**src/rtl/gpio_in_reader_if.sv**
```systemverilog
// CPU data-bus view of the GPIO input port: address/strobe in, registered read data and irq out.
interface gpio_in_reader_if;
   logic [31:0] Ar;
   logic        MemRead;
   logic [31:0] RDr;
   logic        Irq;

   modport master (output Ar, MemRead, input RDr, Irq);
   modport slave  (input Ar, MemRead, output RDr, Irq);
endinterface

```
**src/rtl/gpio_in_reader.sv**
```systemverilog
// GPIO input port: per-pin synchronizer + tick-sampled debounce + sticky rise status,
// read back over the data bus as debounced levels or clear-on-read edge status.
module gpio_in_lane (
   input  logic clk,
   input  logic rst,
   input  logic pin,
   input  logic tick,
   input  logic clr,
   output logic deb,
   output logic stat,
   output logic stat_nxt
);
   logic s1, s2, samp;
   logic deb_nxt, rise;

   // deb only follows s2 when two consecutive ticks saw the same level
   always_comb begin
      deb_nxt = deb;
      if (tick && (s2 == samp)) deb_nxt = s2;
      rise     = deb_nxt & ~deb;
      stat_nxt = (stat & ~clr) | rise;
   end

   always_ff @(posedge clk) begin
      if (rst) begin
         s1   <= 1'b0;
         s2   <= 1'b0;
         samp <= 1'b0;
         deb  <= 1'b0;
         stat <= 1'b0;
      end else begin
         s1   <= pin;
         s2   <= s1;
         if (tick) samp <= s2;
         deb  <= deb_nxt;
         stat <= stat_nxt;
      end
   end
endmodule

module gpio_in_reader #(
   parameter int          WIDTH     = 8,
   parameter int          DB_CYCLES = 4,
   parameter logic [31:0] DATA_ADDR = 32'hABD0,
   parameter logic [31:0] STAT_ADDR = 32'hABD4
) (
   input  logic             clk,
   input  logic             rst,
   input  logic [WIDTH-1:0] Inr,
   gpio_in_reader_if.slave  bus
);
   localparam int            CW       = (DB_CYCLES > 1) ? $clog2(DB_CYCLES) : 1;
   localparam logic [CW-1:0] CNT_LAST = CW'(DB_CYCLES - 1);

   logic [CW-1:0]    cnt;
   logic             tick;
   logic             rd_data, rd_stat;
   logic [WIDTH-1:0] deb, stat, stat_nxt;

   assign tick    = (cnt == CNT_LAST);
   assign rd_data = bus.MemRead && (bus.Ar == DATA_ADDR);
   assign rd_stat = bus.MemRead && (bus.Ar == STAT_ADDR);

   always_ff @(posedge clk) begin
      if (rst) cnt <= '0;
      else     cnt <= tick ? '0 : cnt + 1'b1;
   end

   for (genvar i = 0; i < WIDTH; i++) begin : g_lane
      gpio_in_lane u_lane (
         .clk      (clk),
         .rst      (rst),
         .pin      (Inr[i]),
         .tick     (tick),
         .clr      (rd_stat),
         .deb      (deb[i]),
         .stat     (stat[i]),
         .stat_nxt (stat_nxt[i])
      );
   end

   // Irq registered from next-state status so it tracks stat exactly, with no path from the bus
   always_ff @(posedge clk) begin
      if (rst) begin
         bus.RDr <= '0;
         bus.Irq <= 1'b0;
      end else begin
         bus.Irq <= |stat_nxt;
         if (rd_data)      bus.RDr <= 32'(deb);
         else if (rd_stat) bus.RDr <= 32'(stat);
         else              bus.RDr <= '0;
      end
   end
endmodule

```
**src/flat_wrapper.sv**
```systemverilog
// flat-port wrapper written by rule: the top's interface ports become plain ports
module gpio_in_reader_flat 
#(
   parameter int          WIDTH     = 8,
   parameter int          DB_CYCLES = 4,
   parameter logic [31:0] DATA_ADDR = 32'hABD0,
   parameter logic [31:0] STAT_ADDR = 32'hABD4
)
  (clk, rst, Inr, bus_Ar, bus_MemRead, bus_RDr, bus_Irq);
  gpio_in_reader_if bus_i ();
  input  logic clk;
  input  logic rst;
  input  logic [WIDTH-1:0] Inr;
  input wire logic [$bits(bus_i.Ar)-1:0] bus_Ar;
  input wire logic [$bits(bus_i.MemRead)-1:0] bus_MemRead;
  output wire logic [$bits(bus_i.RDr)-1:0] bus_RDr;
  output wire logic [$bits(bus_i.Irq)-1:0] bus_Irq;
  assign bus_i.Ar = bus_Ar;
  assign bus_i.MemRead = bus_MemRead;
  assign bus_RDr = bus_i.RDr;
  assign bus_Irq = bus_i.Irq;
  gpio_in_reader #(.WIDTH(WIDTH), .DB_CYCLES(DB_CYCLES), .DATA_ADDR(DATA_ADDR), .STAT_ADDR(STAT_ADDR)) u_core (.clk(clk), .rst(rst), .Inr(Inr), .bus(bus_i));
endmodule
```
**config.mk**
```make
export PLATFORM = asap7
export DESIGN_NAME = gpio_in_reader_flat
export DESIGN_NICKNAME = d
export VERILOG_FILES = /design/src/rtl/gpio_in_reader_if.sv /design/src/rtl/gpio_in_reader.sv /design/src/flat_wrapper.sv
export SDC_FILE = /design/constraint.sdc
export NUM_CORES = 1
export LEC_CHECK = 0
export CORE_MARGIN = 0.75
export CORE_UTILIZATION = 49
export CORNER = BC
export CTS_CLUSTER_DIAMETER = 10
export DETAILED_ROUTE_END_ITERATION = 8
export DONT_BUFFER_PORTS = 1
export PLACE_DENSITY = 0.8
export SYNTH_ARGS = -nofsm -noshare
export SYNTH_HDL_FRONTEND = slang
export SYNTH_HIERARCHICAL = 1
export SYNTH_MINIMUM_KEEP_SIZE = 0
export SYNTH_SLANG_ARGS = --single-unit
```
**constraint.sdc**
```tcl
# times in ps, capacitances in fF
create_clock -name clk -period 210 [get_ports clk]
set_input_delay 31.5 -clock clk [delete_from_list [all_inputs] [get_ports clk]]
set_output_delay 31.5 -clock clk [all_outputs]
set_load 1 [all_outputs]
```
Word level (Yosys, flattened, before mapping)
Index checks and enable logic that the tools add are counted.
Widths: inputs -> output; s select.
- add/sub/neg operators: 1
- equal/unequal tests: 11
- muxes and demuxes: 10
- bitwise logic cells: 33
- reduce and logical (&&, ||, !) cells: 13
- operators by type and width (kind ; number):
    $eq 32x16->1 const B ; 2
    $and 1x1->1 ; 16
    $mux 8 ; 2
    $logic_and 1x1->1 ; 10
    $not 1->1 ; 9
    $eq 1x1->1 ; 8
    $mux 1 ; 8
    $or 1x1->1 ; 8
    $reduce_or 8->1 ; 1
    $reduce_or 2->1 ; 2
    $add 2x1->2 const B ; 1
    $eq 2x2->1 const B ; 1
- register bits: 75
- input port bits: 43
- output and inout port bits: 33
- logic and storage cells: 112

Logic depth before layout (Yosys ltp)
- word-level depth: 6
- mapped depth: 8
- depth with buffers taken out: 8

Cells and area by module
The synthesis kept the hierarchy.
- modules (own cells, without submodules) (module ; times used ; cells an instance ; area an instance (um2)):
    gpio_in_lane ; 8 ; 21 ; 2.799
    gpio_in_reader ; 1 ; 97 ; 10.191

Worst setup path before layout
No wires, ideal clock.
- path type: input to register
- start: in bus_Ar[16]
- end: reg u_core/bus.Irq (netlist name)
- data arrival time: 211.4 ps
- required time: 203.1 ps
- path slack: -8.3 ps
- stages: 8
- cell sequence: OR4x1 > OR5x1 > NOR2x2 > AND4x2 > OR2x2 > NAND2x1 > OR4x1 > OA21x2
- longest elaborated chain between the ends: 6
- elaborated cells on any way between the ends: 20
- ends and longest elaborated chain (what ; RTL line ; text):
    start, declared ; flat_wrapper.sv:14 ; input wire logic [$bits(bus_i.Ar)-1:0] bus_Ar;
    $eq 32x16->1 ; gpio_in_reader.sv:62 ; assign rd_stat = bus.MemRead && (bus.Ar == STAT_ADDR);
    $logic_and 1x1->1 ; gpio_in_reader.sv:62 ;
    via u_core.rd_stat ; gpio_in_reader.sv:57 ; logic rd_data, rd_stat;
    $not 1->1 ; gpio_in_reader.sv:21 ; stat_nxt = (stat & ~clr) | rise;
    $and 1x1->1 ; gpio_in_reader.sv:21 ;
    $or 1x1->1 ; gpio_in_reader.sv:21 ;
    via u_core.stat_nxt[5] ; gpio_in_reader.sv:58 ; logic [WIDTH-1:0] deb, stat, stat_nxt;
    $reduce_or 8->1 ; gpio_in_reader.sv:88 ; bus.Irq <= |stat_nxt;
The timed path passes the listed nets, and every way through them passes these cells.
A chain may end at the register's enable or synchronous reset.

Worst setup path after layout
- start: reg u_core.cnt[0]
- end: reg u_core/bus.Irq (netlist name)
- longest elaborated chain between the ends: 6
- elaborated cells on any way between the ends: 34
- ends and longest elaborated chain (what ; RTL line ; text):
    start, declared ; gpio_in_reader.sv:55 ; logic [CW-1:0] cnt;
    start signal, assigned ; gpio_in_reader.sv:66 ; else cnt <= tick ? '0 : cnt + 1'b1;
    $eq 2x2->1 ; gpio_in_reader.sv:60 ; assign tick = (cnt == CNT_LAST);
    via u_core.tick ; gpio_in_reader.sv:56 ; logic tick;
    $logic_and 1x1->1 ; gpio_in_reader.sv:19 ; if (tick && (s2 == samp)) deb_nxt = s2;
    $mux 1 ; gpio_in_reader.sv:19 ;
    $and 1x1->1 ; gpio_in_reader.sv:20 ; rise = deb_nxt & ~deb;
    $or 1x1->1 ; gpio_in_reader.sv:21 ;
    via u_core.stat_nxt[5] ; gpio_in_reader.sv:58 ;
    $reduce_or 8->1 ; gpio_in_reader.sv:88 ;
The timed path passes the listed nets, and every way through them passes these cells.

==> impl_metrics.tcl <==
set metrics [dict create \
    status "finished, final reports clean" \
    rr_startpoint "u_core/cnt[0]" \
    die_area_um2 93.2 \
    utilization_pct 56.8 \
    yosysTopAreaCellShare_pct 45.6 \
    fillerInstances 340 \
    yosysMostFrequentCell "DFFHQNx1" \
    grt_pass1_vias 2026 \
    multi_input_area_um2 13.1 \
    cts_setup_buffers 0 \
    first_iter_violations 28 \
    fmax_ghz 5.58 \
    wl_per_cell_um 1.43 \
    io_buffers 0 \
    r2r_cells 7 \
    place_ws_ps -1.20 \
    rows 29 \
    grt_pass1_wl_um 823 \
    post-route-min-period_ps 179 \
    cts_buffers 5 \
    critPathArrivalTime_ps 213 \
    r2r_end "u_core/bus.Irq" \
    place_hpwl_um 385 \
    critPathKind "flip-flop to flip-flop" \
    final.setup.worst_slack_ps 30.7 \
    core_area_um2 63.4 \
    p_leak_nw 21.4 \
    grt_max_degree 30 \
    synth_area_um2 32.6 \
    dieHeight_um 9.65 \
    cts-root-buf "BUFx2" \
    rsz0062_at_grt "false" \
    cap_violations 0 \
    track_usage_pct 6.93 \
    clk_pin_slew_ps 32 \
    crit_path_start_kind "flip-flop" \
    ys_seq_elements 51 \
    clock_latency_ps 41 \
    slew_viol_final 0 \
    reg2reg_slack_ps 31 \
    vdd.ir_drop.worst_mv 2.93 \
    io_pins 76 \
    synth_flop_cell "DFFHQNx1" \
    finalSetupViolCount 0 \
    syn_area_per_cell_um2 0.123 \
    required_ps 244 \
    clockBufferDepth 2 \
    ys_seq_area_share_pct 45.6 \
    tightest_slew_ps 118 \
    vias 2062 \
    die_w_um 9.65 \
    routabilityCongestion 0.526 \
    ant_nets 0 \
    hold_viol_final 0 \
    slew_headroom_pct 63.1 \
    wl_um 506 \
    ys_async_sr_fraction_pct 0 \
    synth_common_cells "DFFHQNx1 (51), INVx1 (48), BUFx2 (26)" \
    cp_max_fo 24 \
    hold_depth 2 \
    synth_cells 265 \
    htree_levels 2 \
    dr.pass1.iters 2 \
    final_nets 337 \
    yosys.area.top_type "DFFHQNx1" \
    cts_sinks 51 \
    layout_worst_path_cycle_share_pct 85.4 \
    post_cts_resized 0 \
    stdcell_count 353 \
    hold_start "rst" \
    start_util_pct 51.4 \
    grt_overflow 0 \
    final_layout_size_suffix_gt1_share_pct 26.8 \
    fin_skew_ps 3.14 \
    yosysWarnings 41 \
    cts_tree "built" \
    n_antenna_cell 0 \
    seq_area_um2 14.9 \
    area_growth_pct 10.6 \
    viasPerCell 5.84 \
    placed_cells 327 \
    hp-class "primary input to flip-flop" \
    synth_area_leaders "DFFHQNx1 (46%), INVx1 (6.4%), BUFx2 (5.8%), NOR2x1 (5.1%), AND2x2 (4.8%)" \
    power_density_nw_per_um2 16800 \
    drcViolationCount 0 \
    synth.distinct_cells 22 \
    whs_endpoint "u_core/bus.Irq" \
    worstSetupEndpointType "flip-flop" \
]
[per-stage QoR]
stage          power, W  hold WS [ps]  setup TNS [ps]  area, um^2
2_1_floorplan  0.000441          26.2           -1.49        33.6
3_3_place_gp   0.000432          29.7               0        34.1
3_5_place_dp   0.000433          30.6           -1.20        34.1
4_1_cts        0.000608          8.90               0        36.0
5_1_grt        0.000621          6.83               0        36.0
6_report       0.000606          8.99               0        36.0
[cell families after synthesis]
family | count (synthesis) | synth area share [%]
simple gates | 89 | 25.8
other cells | 1 | 0.134
compound gates | 41 | 13.9
xor+xnor | 1 | 0.492
flops | 51 | 45.6
buf+inv | 82 | 14.0
[repair_timing]
action / in CTS / in global routing
hold endpoints to repair: 32 / 0
hold buffers: 18 / 0
setup endpoints to repair: 0 / 0
[how the worst max path moves through the flow]
stage                     end  cells after the start     startpoint
2_1_floorplan  u_core/bus.Irq                      8      bus_Ar[0]
3_3_place_gp   u_core/bus.Irq                      8      bus_Ar[0]
3_5_place_dp   u_core/bus.Irq                      8     bus_Ar[16]
4_1_cts        u_core/bus.Irq                      7  u_core/cnt[0]
5_1_grt        u_core/bus.Irq                      7  u_core/cnt[0]
6_report       u_core/bus.Irq                      7  u_core/cnt[0]
[sequential cells by signal, indices dropped and copies added, names as in the netlist]
| signal | count |
|---|---|
| u_core/bus.RDr | 8 |
| u_core/g_lane.u_lane/deb | 8 |
| u_core/g_lane.u_lane/s1 | 8 |
| u_core/g_lane.u_lane/s2 | 8 |
| u_core/g_lane.u_lane/samp | 8 |
| u_core/g_lane.u_lane/stat | 8 |
| u_core/cnt | 2 |
| u_core/bus.Irq | 1 |
[metal layers]
layer	vias up	wire length, um	GRT usage (%)
M1	874	-	-
M2	1040	190	13.9
M3	118	224	14.0
M4	30	66	3.45
M5	0	24	2.61
M6	0	0	0
M7	-	0	0
[cell usage in the layout, fill, tap and decap left out]
master and instances:
AOI21x1 8, NOR2x1 19, BUFx3 6, NOR2x2 1, BUFx2 24, XOR2x2 1
INVx3 8, DFFHQNx1 51, NAND2x1 16, OA211x2 8, BUFx6f 1, TIELOx1 24
AND5x1 8, AO32x1 8, AND4x2 1, OR4x1 14, OR5x1 2, AND4x1 2
BUFx4f 2, OR2x2 8, AO21x1 8, AND2x2 18, OAI21x1 8, OA21x2 1
INVx1 48
[area by class of cell]
cell class / instances / share of cell area, %
Clock buffer: 8 / 1.86
Inverter: 56 / 7.44
Multi-Input combinational cell: 131 / 36.3
Sequential cell: 51 / 41.3
Tap cell: 58 / 4.69
Tie cell: 24 / 2.91
Timing Repair Buffer: 25 / 5.50
[report_power, final]
part | switching [W] | internal (W) | leakage, nW | total [W]
logic | 0.0000272 | 0.0000218 | 12.7 | 0.0000490
clock network | 0.000112 | 0.0000613 | 0.435 | 0.000173
registers | 0.00000861 | 0.000375 | 8.33 | 0.000384
[critical path, stage by stage (launching register included)]
cell and delay [ps]:
DFFHQNx1 49, NOR2x1 13, BUFx6f 22, INVx1 14
OR4x1 34, NAND2x1 10, OR4x1 12, OA21x2 15
(Power assumes the default switching activity.)
